`config.mk`:
```
export PLATFORM = asap7
export DESIGN_NAME = hp0arb
export DESIGN_NICKNAME = d
export VERILOG_FILES = /design/src/rtl/hp0arb_pkg.sv /design/src/rtl/hp0cnt.sv /design/src/rtl/hp0arb.sv
export SDC_FILE = /design/constraint.sdc
export NUM_CORES = 1
export LEC_CHECK = 0
export ABC_AREA = 0
export BUFFER_PORTS_ARGS = -buffer_cell BUFx2_ASAP7_75t_R
export CAP_MARGIN = 20
export CORE_MARGIN = 1
export CORE_UTILIZATION = 36
export CORNER = WC
export DETAILED_ROUTE_END_ITERATION = 8
export GPL_TIMING_DRIVEN = 0
export PLACE_DENSITY = 0.79
export SLEW_MARGIN = 10
export SYNTH_ARGS = -nofsm -noshare
export SYNTH_HDL_FRONTEND = slang
export SYNTH_HIERARCHICAL = 1
export SYNTH_MINIMUM_KEEP_SIZE = 0
export SYNTH_SLANG_ARGS = --single-unit
```
`constraint.sdc`:
```
# times in ps, capacitances in fF
create_clock -name clk -period 550 [get_ports clk]
set_input_delay 110 -clock clk [delete_from_list [all_inputs] [get_ports clk]]
set_output_delay 110 -clock clk [all_outputs]
set_load 0.5 [all_outputs]
```
`src/rtl/hp0arb_pkg.sv`:
```
// hp0arb shared definitions: HP0 AXI constants, FSM state type,
// registered AR request bundle and the round-robin pick helper.
package hp0arb_pkg;

    localparam int         HP0_ID_W   = 12;
    localparam logic [2:0] ARSIZE_64  = 3'd3;
    localparam logic [1:0] BURST_INCR = 2'd1;
    localparam int         CNT_W      = 4;

    typedef enum logic {
        IDLE = 1'b0,
        ADDR = 1'b1
    } arb_state_e;

    typedef struct packed {
        logic [31:0] addr;
        logic [3:0]  len;
        logic        id;
    } ar_req_t;

    // On a tie the master that was not served last wins.
    function automatic logic rr_pick(input logic last);
        return ~last;
    endfunction

endpackage

```
`src/rtl/hp0cnt.sv`:
```
// hp0cnt: 4-bit outstanding-burst counter, up on inc_i, down on dec_i,
// saturating at 0. Ports: clk, reset, inc_i, dec_i, full_o (count==MAXOUT).
module hp0cnt
    import hp0arb_pkg::*;
#(
    parameter int MAXOUT = 8
) (
    input  logic clk,
    input  logic reset,
    input  logic inc_i,
    input  logic dec_i,
    output logic full_o
);

    logic [CNT_W-1:0] cnt_q;
    logic [CNT_W-1:0] cnt_d;

    always_comb begin
        cnt_d = cnt_q;
        if (inc_i && !dec_i) begin
            cnt_d = cnt_q + 1'b1;
        end else if (dec_i && !inc_i && cnt_q != '0) begin
            // Stale rlast after a reset must not wrap the count.
            cnt_d = cnt_q - 1'b1;
        end
    end

    always_ff @(posedge clk) begin
        if (reset) begin
            cnt_q <= '0;
        end else begin
            cnt_q <= cnt_d;
        end
    end

    assign full_o = (cnt_q == CNT_W'(MAXOUT));

endmodule

```
`src/rtl/hp0arb.sv`:
```
// hp0arb: shares the HP0 AXI3 read port between master 0 (framebuffer
// DMA, with urgency override) and master 1 (cursor fetch). Round-robin
// AR arbitration, per-master outstanding limit MAXOUT, R routed by rid[0].
// Ports: clk, reset (sync, active-high), m0_/m1_ AR+R channels,
// m0_urgent, hp0_ AR+R channels. Define HP0ARB_STATS_EN to add
// stat0/stat1 (R beats per master) and statstall (AR stall cycles).
module hp0arb
    import hp0arb_pkg::*;
#(
    parameter int MAXOUT = 8
) (
    input  logic                clk,
    input  logic                reset,
    input  logic [31:0]         m0_araddr,
    input  logic [3:0]          m0_arlen,
    input  logic                m0_arvalid,
    output logic                m0_arready,
    output logic [63:0]         m0_rdata,
    output logic [1:0]          m0_rresp,
    output logic                m0_rlast,
    output logic                m0_rvalid,
    input  logic                m0_rready,
    input  logic                m0_urgent,
    input  logic [31:0]         m1_araddr,
    input  logic [3:0]          m1_arlen,
    input  logic                m1_arvalid,
    output logic                m1_arready,
    output logic [63:0]         m1_rdata,
    output logic [1:0]          m1_rresp,
    output logic                m1_rlast,
    output logic                m1_rvalid,
    input  logic                m1_rready,
    output logic [31:0]         hp0_araddr,
    output logic [3:0]          hp0_arlen,
    output logic [2:0]          hp0_arsize,
    output logic [1:0]          hp0_arburst,
    output logic [HP0_ID_W-1:0] hp0_arid,
    output logic                hp0_arvalid,
    input  logic                hp0_arready,
    input  logic [63:0]         hp0_rdata,
    input  logic [1:0]          hp0_rresp,
    input  logic                hp0_rlast,
    input  logic [HP0_ID_W-1:0] hp0_rid,
    input  logic                hp0_rvalid,
    output logic                hp0_rready
`ifdef HP0ARB_STATS_EN
    ,
    output logic [31:0]         stat0,
    output logic [31:0]         stat1,
    output logic [31:0]         statstall
`endif
);

    arb_state_e state_q, state_d;
    logic       last_q, last_d;
    ar_req_t    req_q, req_d;

    logic full0, full1;
    logic elig0, elig1;
    logic gnt_vld, gnt1;
    logic inc0, inc1;
    logic dec0, dec1;
    logic sel;
    logic rbeat;
    logic rid_unused;

    // Reset masks eligibility so no request is accepted while in reset.
    assign elig0 = m0_arvalid && !full0 && !reset;
    assign elig1 = m1_arvalid && !full1 && !reset;

    always_comb begin
        state_d     = state_q;
        last_d      = last_q;
        req_d       = req_q;
        gnt_vld     = 1'b0;
        gnt1        = 1'b0;
        m0_arready  = 1'b0;
        m1_arready  = 1'b0;
        hp0_arvalid = 1'b0;
        unique case (state_q)
            IDLE: begin
                if (m0_urgent && elig0) begin
                    gnt_vld = 1'b1;
                    gnt1    = 1'b0;
                end else if (elig0 && elig1) begin
                    gnt_vld = 1'b1;
                    gnt1    = rr_pick(last_q);
                end else if (elig0) begin
                    gnt_vld = 1'b1;
                    gnt1    = 1'b0;
                end else if (elig1) begin
                    gnt_vld = 1'b1;
                    gnt1    = 1'b1;
                end
                m0_arready = gnt_vld && !gnt1;
                m1_arready = gnt_vld && gnt1;
                if (gnt_vld) begin
                    req_d.addr = gnt1 ? m1_araddr : m0_araddr;
                    req_d.len  = gnt1 ? m1_arlen : m0_arlen;
                    req_d.id   = gnt1;
                    last_d     = gnt1;
                    state_d    = ADDR;
                end
            end
            ADDR: begin
                hp0_arvalid = 1'b1;
                if (hp0_arready) begin
                    state_d = IDLE;
                end
            end
            default: begin
                state_d = IDLE;
            end
        endcase
    end

    always_ff @(posedge clk) begin
        if (reset) begin
            state_q <= IDLE;
            last_q  <= 1'b1;
            req_q   <= '0;
        end else begin
            state_q <= state_d;
            last_q  <= last_d;
            req_q   <= req_d;
        end
    end

    assign hp0_araddr  = req_q.addr;
    assign hp0_arlen   = req_q.len;
    assign hp0_arid    = {{(HP0_ID_W-1){1'b0}}, req_q.id};
    assign hp0_arsize  = ARSIZE_64;
    assign hp0_arburst = BURST_INCR;

    // R path: purely combinational steer on rid[0].
    assign sel        = hp0_rid[0];
    assign rid_unused = ^hp0_rid[HP0_ID_W-1:1];
    assign hp0_rready = sel ? m1_rready : m0_rready;
    assign m0_rvalid  = hp0_rvalid && !sel;
    assign m1_rvalid  = hp0_rvalid && sel;
    assign m0_rdata   = hp0_rdata;
    assign m1_rdata   = hp0_rdata;
    assign m0_rresp   = hp0_rresp;
    assign m1_rresp   = hp0_rresp;
    assign m0_rlast   = hp0_rlast;
    assign m1_rlast   = hp0_rlast;

    assign rbeat = hp0_rvalid && hp0_rready;
    assign inc0  = m0_arvalid && m0_arready;
    assign inc1  = m1_arvalid && m1_arready;
    assign dec0  = rbeat && hp0_rlast && !sel;
    assign dec1  = rbeat && hp0_rlast && sel;

    hp0cnt #(.MAXOUT(MAXOUT)) u_cnt0 (
        .clk    (clk),
        .reset  (reset),
        .inc_i  (inc0),
        .dec_i  (dec0),
        .full_o (full0)
    );

    hp0cnt #(.MAXOUT(MAXOUT)) u_cnt1 (
        .clk    (clk),
        .reset  (reset),
        .inc_i  (inc1),
        .dec_i  (dec1),
        .full_o (full1)
    );

`ifdef HP0ARB_STATS_EN
    logic [31:0] stat0_q, stat1_q, stall_q;

    always_ff @(posedge clk) begin
        if (reset) begin
            stat0_q <= '0;
            stat1_q <= '0;
            stall_q <= '0;
        end else begin
            if (rbeat && !sel) begin
                stat0_q <= stat0_q + 32'd1;
            end
            if (rbeat && sel) begin
                stat1_q <= stat1_q + 32'd1;
            end
            if (hp0_arvalid && !hp0_arready) begin
                stall_q <= stall_q + 32'd1;
            end
        end
    end

    assign stat0     = stat0_q;
    assign stat1     = stat1_q;
    assign statstall = stall_q;
`endif

endmodule

```
==> results of run 1 <==
==> cell families (layout without fill, tap and decap cells) <==
group	Yosys count	count (layout)
buf+inv	299	581
other cells	2	16
flops	47	47
simple gates	57	57
compound gates	75	75
==> Yosys cell counts, drive strengths merged (4+ instances only) <==
cell type    n
AND4        10
DFFHQN      47
OA222       17
BUF        187
AND3         4
OA211        4
OA21         5
AO32        19
OAI22       19
INV        112
NOR2        19
NAND2        5
OR4          7
==> timing repair <==
item	CTS	global route
pin swaps	3	3
setup endpoints to repair	10	23
gates resized for setup	8	9
setup buffers	13	4
==> power by group <==
group | switching [W] | internal [W] | total (W)
Combinational | 0.0000295 | 0.0000485 | 0.0000788
Sequential | 0.00000386 | 0.0000878 | 0.0000918
Clock | 0.0000255 | 0.0000194 | 0.0000449
==> layer usage <==
| metal | track usage | up-vias | part of all wire |
|---|---|---|---|
| M5 | 0.0591 | 2 | 0.14 |
| M6 | 0 | 2 | 0 |
| M1 | - | 1955 | - |
| M3 | 0.159 | 484 | 0.39 |
| M4 | 0.0557 | 212 | 0.16 |
| M2 | 0.168 | 2257 | 0.31 |
| M7 | 0 | - | 0 |
==> worst max-delay path by stage <==
stage / from / endpoint / slack, ps
floorplan: u_cnt0/cnt_q[3]$_SDFFE_PP0P_ / u_cnt1/cnt_q[3]$_SDFFE_PP0P_ / -27
CTS: u_cnt0/cnt_q[3]$_SDFFE_PP0P_ / m1_arready / -33
global placement: reset / u_cnt0/cnt_q[3]$_SDFFE_PP0P_ / -72
detailed placement: reset / u_cnt0/cnt_q[3]$_SDFFE_PP0P_ / -74
finish: u_cnt0/cnt_q[3]$_SDFFE_PP0P_ / u_cnt1/cnt_q[3]$_SDFFE_PP0P_ / -30
global route: u_cnt0/cnt_q[3]$_SDFFE_PP0P_ / m1_arready / -42
==> area by class of cell <==
cell class	instances	share of cell area
tie cells	16	0.00954
multi-input cells	132	0.226
clock buffers	8	0.0111
plain buffers	185	0.187
well taps	84	0.0334
repair buffers	276	0.277
flip-flops and latches	47	0.187
inverters	112	0.0696
==> worst max-delay path: stages (launching register included) <==
cell and delay, ps:
DFFHQNx1 94, INVx2 19, AND4x1 49, INVx1 17, OA211x2 53, OR5x1 77
BUFx6f 38, INVx8 11, BUFx3 30, INVx3 13, OR4x2 84, OA211x2 55
OA21x2 37
==> flip-flops by register name (all words and copies together), names as in the netlist <==
signal / flops
hp0_araddr: 32
hp0_arid: 1
hp0_arlen: 4
last_q: 1
state_q: 1
u_cnt0/cnt_q: 4
u_cnt1/cnt_q: 4
==> through the flow <==
stage               setup slack (ps)  std cells  hold slack (ps)
floorplan                      -27.0        494             99.3
global placement               -72.2        837              101
detailed placement             -74.3        837              103
CTS                            -32.8        856             58.5
global route                   -42.4        860             55.9
finish                         -29.6        860             60.1
==> metrics.cfg, run 1 <==
[critical_path]
crit_required_ps=633
worstPathArrival_ps=663
r2r_start=u_cnt0/cnt_q[3]$_SDFFE_PP0P_
r2r_slack_ps=-30
timing.rr.end=u_cnt1/cnt_q[3]$_SDFFE_PP0P_
worstRegToRegCells=12
cp-end-kind=flop
worst-path-max-fanout=5
crit_type=reg -> reg
worst_setup_path_start_kind=flop

[clock_tree]
clk_pin_slew_ps=41
cts_sinks=47
insertion_delay_ps=83
clk_path_buf_depth=2
cts_tree=built
htreeDepth=2
cts_hold_buf=0
cts_buffers=5
cts_root_buffer=BUFx4

[global_routing]
grt_max_degree=18
overflow=0
track_usage=0.0886
grt_pass1_wl_um=2120
grt_pass1_vias=4720

[cells_and_area]
drive_gt1_frac=0.677
fin_nets=935
seqCellArea_um2=13.7
fin_area_um2=73.4
n_antenna_cell=0
final_common_cell=BUFx2
final_util=0.557
fill_cells=785
multi_input_area_um2=16.6
layout_common_cells=453 x BUFx2, 106 x INVx1, 47 x DFFHQNx1
area_growth_pct=49.6

[route]
wl_m2_um=451
vias=4912
initialDrtViolationCount=64
viasPerCell=5.71
wl_m3_um=572
wirelength_um=1460
drc_errors=0
ant_nets=0
wl_per_cell_um=1.69
drtPass1Iterations=2
wl_m4_um=229

[timing]
setup_viol=7
slew_headroom=0.589
fin_tns_setup_ps=-75.2
worst_pin_slew_ps=131
worst_slack_ps=-29.6
clock_skew_ps=5.20
fin_crit_sh=1.05
layout_min_cycle_time_ps=580
hold_viol_final=0
fmax_mhz=1730
rsz0062_at_grt=yes
slew_violations=0

[logic_synthesis]
post-synth-top-area-cell=DFFHQNx1
synth_top_area_share=0.280
synth_comb_area_leader=buffers and inverters
synth_area_leaders=DFFHQNx1 28%, BUFx2 27%, INVx1 9.7%
yosysWarnings=34
syn-mean-instance-area_um2=0.102
synth_ff_type=DFFHQNx1
syn-cell-area_um2=49.0
synthXorXnorAreaFrac=0
synthCells=480
synth-compound-area-share=0.214
synth-seq-cells=47
synth_cell_types=32
yosysSeqAreaShare=0.280
yosys.area_share.simple=0.122
synth_adder_area_share=0
async_flop_share=0

[power]
cellLeakagePower_nw=961
vdd_drop_max_mv=1.17
power_w=0.000215
power_density_mw_per_mm2=2940

[floorplanning]
io_pins=353
die_w_um=13.7
initial_core_util=0.372
rows=42
core-area_um2=132
dieArea_um2=187
die_h_um=13.7

[hold_path]
hp-class=in -> reg
hold_depth=3
min_from=hp0_arready
hold_end=state_q$_SDFF_PP0_

[placed_design]
dp_hpwl_um=1230
placed_area_um2=71.2
place.gp.congestion=0.566
port_buffers=259

[outcome]
violations=setup timing
status=complete, but fails checks

[run]
drv_cap=0

Power figures use the tool's default switching activity.
==> inputs of run 2 (changes only) <==
CORE_UTILIZATION = 37   (was 36)
REMOVE_ABC_BUFFERS = 1   (was unset)
SYNTH_HIERARCHICAL = unset   (was 1)
SYNTH_MINIMUM_KEEP_SIZE = unset   (was 0)
==> run 2 against run 1 <==
The flow now finishes without violations. Critical path type unchanged. Setup slack better by 38 ps. First-iteration DRC count up 77%. Final cell count down 33%. Combinational power down 3.8%.
==> metrics.cfg, run 2 <==
[global_routing]
grt_max_degree=47  ; was 18
track_usage=0.151  ; was 0.0886
grt_pass1_vias=3886  ; was 4720
overflow=0  ; unchanged
grt_pass1_wl_um=3200  ; was 2120 um

[cells_and_area]
area_growth_pct=4.43  ; was 49.6%
multi_input_area_um2=24.1  ; was 16.6 um2
final_util=0.390  ; was 0.557
n_antenna_cell=0  ; unchanged
final_common_cell=BUFx2  ; unchanged
largest_reg_flops=32  ; unchanged
drive_gt1_frac=0.602  ; was 0.677
final_cells=578  ; was 860
fin_nets=651  ; was 935
layout_common_cells=139 x BUFx2, 72 x OA21x2, 52 x INVx1  ; was 453 x BUFx2, 106 x INVx1, 47 x DFFHQNx1
seqCellArea_um2=13.7  ; unchanged
fin_area_um2=55.3  ; was 73.4 um2
fill_cells=688  ; was 785

[power]
vdd_drop_max_mv=0.979  ; was 1.17 mV
power_density_mw_per_mm2=3950  ; was 2940 mW/mm2
power_frac_clock=0.222  ; was 0.209
switching_share=0.293  ; was 0.273
cellLeakagePower_nw=689  ; was 961 nW
intPower_w=0.000154  ; was 0.000156 W
power_w=0.000219  ; was 0.000215 W
power.switching_w=0.0000640  ; was 0.0000588 W
p_comb_frac=0.347  ; was 0.366
pwr-share-seq=0.432  ; was 0.426

[floorplanning]
dieArea_um2=195  ; was 187 um2
initial_core_util=0.374  ; was 0.372
core-area_um2=142  ; was 132 um2
die_h_um=14.0  ; was 13.7 um
io_pins=353  ; unchanged
die_w_um=14.0  ; was 13.7 um
rows=44  ; was 42

[critical_path]
r2r_start=u_cnt1.cnt_q[2]$_SDFFE_PP0P_  ; was u_cnt0/cnt_q[3]$_SDFFE_PP0P_
critical-path-max-stage-delay_ps=130  ; was 94 ps
crit_type=reg -> reg  ; unchanged
worst_setup_path_start_kind=flop  ; unchanged
slowest_stage=OA21x2  ; was DFFHQNx1
timing.rr.end=hp0_arlen[1]$_SDFFE_PP0P_  ; was u_cnt1/cnt_q[3]$_SDFFE_PP0P_
worst_path_most_repeated_cell=OA21x2  ; was OA211x2
cp-end-kind=flop  ; unchanged
cp_cell_sequence=NAND3x1, OA211x2, BUFx5, OA21x2, OA21x2, OA21x2  ; was INVx2, AND4x1, INVx1, OA211x2, OR5x1, BUFx6f, INVx8, BUFx3, INVx3, OR4x2, OA211x2, OA21x2
worstPathArrival_ps=609  ; was 663 ps
r2r_slack_ps=9  ; was -30 ps
worst-path-max-fanout=38  ; was 5
worstRegToRegCells=6  ; was 12
crit_required_ps=618  ; was 633 ps

[placed_design]
port_buffers=127  ; was 259
dp.cells=554  ; was 837
placed_area_um2=52.8  ; was 71.2 um2
dp_hpwl_um=2090  ; was 1230 um
place.gp.congestion=0.664  ; was 0.566

[logic_synthesis]
synth_cell_types=33  ; was 32
synth_commonest_cells=172 x BUFx2, 72 x OA21x2, 52 x INVx1  ; was 183 x BUFx2, 109 x INVx1, 47 x DFFHQNx1
yosysWarnings=1  ; was 34
synth_top_area_share=0.259  ; was 0.280
async_flop_share=0  ; unchanged
post-synth-top-area-cell=DFFHQNx1  ; unchanged
syn-cell-area_um2=53.0  ; was 49.0 um2
synth-seq-cells=47  ; unchanged
synth_ff_type=DFFHQNx1  ; unchanged
yosysSeqAreaShare=0.259  ; was 0.280
synth_area_leaders=DFFHQNx1 26%, BUFx2 24%, OA21x2 14%  ; was DFFHQNx1 28%, BUFx2 27%, INVx1 9.7%
synthCells=500  ; was 480
syn-mean-instance-area_um2=0.106  ; was 0.102 um2
synth.most_common_cell=BUFx2  ; unchanged

[route]
vias=4301  ; was 4912
ant_nets=0  ; unchanged
drtPass1Iterations=4  ; was 2
drc_errors=0  ; unchanged
wl_m2_um=540  ; was 451 um
wirelength_um=2530  ; was 1460 um
wl_m3_um=648  ; was 572 um
initialDrtViolationCount=113  ; was 64
wl_per_cell_um=4.38  ; was 1.69 um
wl_m4_um=555  ; was 229 um
viasPerCell=7.44  ; was 5.71

[timing]
slew_headroom=0.256  ; was 0.589
fin_crit_sh=0.984  ; was 1.05
setup_viol=0  ; was 7
worst_pin_slew_ps=238  ; was 131 ps
fmax_mhz=1850  ; was 1730 MHz
clock_skew_ps=4.56  ; was 5.20 ps
hold_viol_final=0  ; unchanged
layout_min_cycle_time_ps=541  ; was 580 ps
slew_violations=0  ; unchanged

[run]
drv_cap=0  ; unchanged

[clock_tree]
cts_root_buffer=BUFx4  ; unchanged
cts_buffers=5  ; unchanged
htreeDepth=2  ; unchanged
clk_pin_slew_ps=41  ; about the same
cts_hold_buf=0  ; unchanged
clk_path_buf_depth=2  ; unchanged
insertion_delay_ps=86  ; was 83 ps
cts_tree=built  ; unchanged
cts_sinks=47  ; unchanged

[hold_path]
hold_depth=3  ; unchanged
hold_end=state_q$_SDFF_PP0_  ; unchanged
min_from=hp0_arready  ; unchanged
hp-class=in -> reg  ; unchanged

[outcome]
status=complete, no violations  ; was complete, but fails checks

## run 2: cell count changes in the layout (fill, tap and decap cells not counted), moves of 6 or more
cell,change
BUFx2,-314
OA21x2,+67
INVx1,-54
AO21x1,+40
OA211x2,+34
OAI22x1,-18
OA222x2,-17
AO32x1,-16
AND2x2,+10
NOR2x2,-7
OR4x2,-6
## run 2: what timing repair did
| action | CTS | global route |
|---|---|---|
| resized for setup | 5 | 2 |
| cloned | 2 | 1 |
| pin swaps | 5 | 3 |
| hold endpoints to repair | 0 | 0 |
| setup buffers | 7 | 6 |
| setup endpoints to repair | 42 | 38 |
## run 2: power groups by stage
stage	combinational, W	clock (W)	sequential [W]
2_1_floorplan	0.0000467	0	0.0000975
3_3_place_gp	0.0000687	0	0.0000978
3_5_place_dp	0.0000707	0	0.0000979
4_1_cts	0.0000741	0.0000487	0.0000944
5_1_grt	0.0000792	0.0000511	0.0000947
6_report	0.0000758	0.0000485	0.0000943
## run 2: worst max path at each step
stage                                        to  depth (start not counted)                    startpoint  slack (ps)
finish                hp0_arlen[1]$_SDFFE_PP0P_                          6  u_cnt1.cnt_q[2]$_SDFFE_PP0P_           9
global route        hp0_araddr[26]$_SDFFE_PP0P_                          6  u_cnt1.cnt_q[2]$_SDFFE_PP0P_          -4
CTS                                  m0_arready                          5  u_cnt1.cnt_q[2]$_SDFFE_PP0P_         0.3
detailed placement   hp0_araddr[7]$_SDFFE_PP0P_                          6                         reset        -183
global placement      hp0_arlen[1]$_SDFFE_PP0P_                          6                         reset        -179
floorplan            hp0_araddr[0]$_SDFFE_PP0P_                          5  u_cnt0.cnt_q[2]$_SDFFE_PP0P_          12
## run 2: through the flow
stage               setup TNS, ps  setup WS [ps]  hold WS, ps
finish                          0           8.73         63.8
global route                -33.5          -4.02         60.0
CTS                             0          0.347         62.7
detailed placement          -7274           -183          124
global placement            -7176           -179          122
floorplan                       0           11.8          103
## run 2: layer usage
metal	share of wire	vias to the layer above	global-route usage
M7	0.014	-	0.0163
M1	-	1482	-
M2	0.21	2080	0.185
M3	0.26	366	0.165
M4	0.22	305	0.164
M6	0.033	20	0.0493
M5	0.26	48	0.244
## run 2: cell families (layout without fill, tap and decap cells)
kind of cell / after synthesis / after routing / synth area share
other cells: 2 / 16 / 0.00165
flops: 47 / 47 / 0.259
buf+inv: 233 / 207 / 0.294
simple gates: 39 / 39 / 0.0669
compound gates: 177 / 179 / 0.371
fa+ha+maj: 2 / 2 / 0.00771
## run 2: critical path: cells and delay by family, from the launching register on
kind	cells	cell delay, ps
buf+inv	1	47
compound gates	4	288
simple gates	1	57
flops	1	116
## run 2: cell type report
| cell class | instances | share of cell area |
|---|---|---|
| tie | 16 | 0.0127 |
| inverter | 56 | 0.0474 |
| tap | 88 | 0.0464 |
| timing repair buffer | 142 | 0.194 |
| timing repair inverter | 1 | 0.00158 |
| multi-input combinational | 220 | 0.435 |
| clock buffer | 8 | 0.0156 |
| sequential | 47 | 0.248 |
==> inputs of run 3 (changes only) <==
MAX_ROUTING_LAYER = M5   (was unset)
==> run 3 against run 2 <==
Register-to-register slack about the same. Worst hold slack improved by 1.1 ps. Critical path type unchanged. First-iteration DRC count increased by 12%. Sequential share of layout area unchanged. Final area unchanged. Total power about the same. Final cell count did not move.
==> metrics.cfg, run 3 (synthesized netlist as in run 2, its figures left out) <==
[outcome]
status=complete, no violations  ; unchanged

[cells_and_area]
final_common_cell=BUFx2  ; unchanged
final_cells=578  ; unchanged
layout_common_cells=139 x BUFx2, 72 x OA21x2, 52 x INVx1  ; unchanged
area_growth_pct=4.43  ; unchanged
fin_nets=651  ; unchanged
multi_input_area_um2=24.1  ; unchanged
largest_reg_flops=32  ; unchanged
n_antenna_cell=0  ; unchanged
drive_gt1_frac=0.602  ; unchanged
seqCellArea_um2=13.7  ; unchanged
fill_cells=688  ; unchanged

[power]
vdd_drop_max_mv=0.990  ; was 0.979 mV
power_density_mw_per_mm2=3960  ; was 3950 mW/mm2
cellLeakagePower_nw=689  ; unchanged
power_w=0.000219  ; about the same

[critical_path]
cp-end-kind=flop  ; unchanged
worst_path_most_repeated_cell=OA21x2  ; unchanged
crit_required_ps=618  ; about the same
worst_setup_path_start_kind=flop  ; unchanged
worst-path-max-fanout=38  ; unchanged
worstPathArrival_ps=609  ; about the same
cp_cell_sequence=NAND3x1, OA211x2, BUFx5, OA21x2, OA21x2, OA21x2  ; unchanged
critical-path-max-stage-delay_ps=128  ; was 130 ps
path_delay_family=compound AO/OA/AOI/OAI gates  ; unchanged
slowest_stage=OA21x2  ; unchanged
worst-path-buf-inv=1  ; unchanged
crit_type=reg -> reg  ; unchanged

[timing]
setup_viol=0  ; unchanged
slew_violations=0  ; unchanged
slew_headroom=0.265  ; was 0.256
fin_crit_sh=0.984  ; about the same
holdWs_ps=64.9  ; was 63.8 ps
worst_pin_slew_ps=235  ; was 238 ps
fmax_mhz=1850  ; about the same
layout_min_cycle_time_ps=541  ; about the same
hold_viol_final=0  ; unchanged
clock_skew_ps=5.75  ; was 4.56 ps

[route]
drc_errors=0  ; unchanged
initialDrtViolationCount=126  ; was 113
drtPass1Iterations=4  ; unchanged
wirelength_um=2540  ; was 2530 um
ant_nets=0  ; unchanged
wl_per_cell_um=4.39  ; was 4.38 um
vias=4384  ; was 4301
viasPerCell=7.58  ; was 7.44

[run]
drv_cap=0  ; unchanged

[clock_tree]
cts_tree=built  ; unchanged
clk_pin_slew_ps=41  ; about the same
cts_sinks=47  ; unchanged
cts_buffers=5  ; unchanged
insertion_delay_ps=86  ; about the same
cts_hold_buf=0  ; unchanged
htreeDepth=2  ; unchanged
clk_path_buf_depth=2  ; unchanged
cts_root_buffer=BUFx4  ; unchanged

[global_routing]
grt_max_degree=47  ; unchanged
track_usage=0.197  ; was 0.151
grt_pass1_vias=3882  ; was 3886
grt_pass1_wl_um=3240  ; was 3200 um
overflow=0  ; unchanged

[floorplanning]
die_h_um=14.0  ; unchanged
core-area_um2=142  ; unchanged
io_pins=353  ; unchanged
initial_core_util=0.374  ; unchanged
dieArea_um2=195  ; unchanged
rows=44  ; unchanged
die_w_um=14.0  ; unchanged

[hold_path]
hp-class=in -> reg  ; unchanged

[placed_design]
place.gp.congestion=0.770  ; was 0.664
dp.cells=554  ; unchanged
port_buffers=127  ; unchanged
dp_hpwl_um=2090  ; unchanged

run 3: cell counts in the layout (fill, tap and decap cells not counted):
Identical to the previous run, type by type.
run 3: layout make-up:
type,instances,area share
clock buffer,8,0.0156
inverter,56,0.0474
multi-input combinational,220,0.435
sequential,47,0.248
tap,88,0.0464
tie,16,0.0127
timing repair buffer,142,0.194
timing repair inverter,1,0.00158
run 3: repair_timing:
| action | CTS | global route |
|---|---|---|
| setup buffers | 7 | 6 |
| resized for setup | 5 | 2 |
| gates cloned | 2 | 1 |
| pin swaps | 5 | 3 |
| endpoints found under the setup margin | 42 | 38 |
run 3: power breakdown:
part	switching (W)	internal [W]
clock	0.0000270	0.0000216
sequential	0.00000320	0.0000910
combinational	0.0000340	0.0000413
run 3: per-layer routing:
layer,routed length (um),part of all wire,GRT usage,vias to the layer above
M4,673,0.27,0.206,394
M1,-,-,-,1482
M6,0,0,-,0
M3,622,0.25,0.151,405
M2,512,0.20,0.176,2103
M5,727,0.29,0.273,0
M7,0,0,-,-
run 3: worst min-delay path, delay by kind of cell:
family / cells / cell delay (ps)
buffers and inverters: 1 / 20
AND/OR/NAND/NOR: 1 / 11
AO/OA/AOI/OAI: 1 / 34
run 3: worst paths after layout:
path	slack, ps	depth (start not counted)	from	to
min	65	3	hp0_arready	state_q$_SDFF_PP0_
min reg2reg	124	3	hp0_araddr[25]$_SDFFE_PP0P_	hp0_araddr[25]$_SDFFE_PP0P_
max	9	6	u_cnt1.cnt_q[2]$_SDFFE_PP0P_	hp0_arlen[1]$_SDFFE_PP0P_
max reg2reg	9	6	u_cnt1.cnt_q[2]$_SDFFE_PP0P_	hp0_arlen[1]$_SDFFE_PP0P_
run 3: stage by stage:
step	TNS [ps]	worst slack, ps	area [um2]	util
finish	0	9.06	55.3	0.390
global route	-40.3	-4.44	55.3	0.390
CTS	0	0.278	54.7	0.386
detailed placement	-7280	-183	52.8	0.373
global placement	-7181	-179	52.4	0.369
floorplan	0	11.8	40.5	-
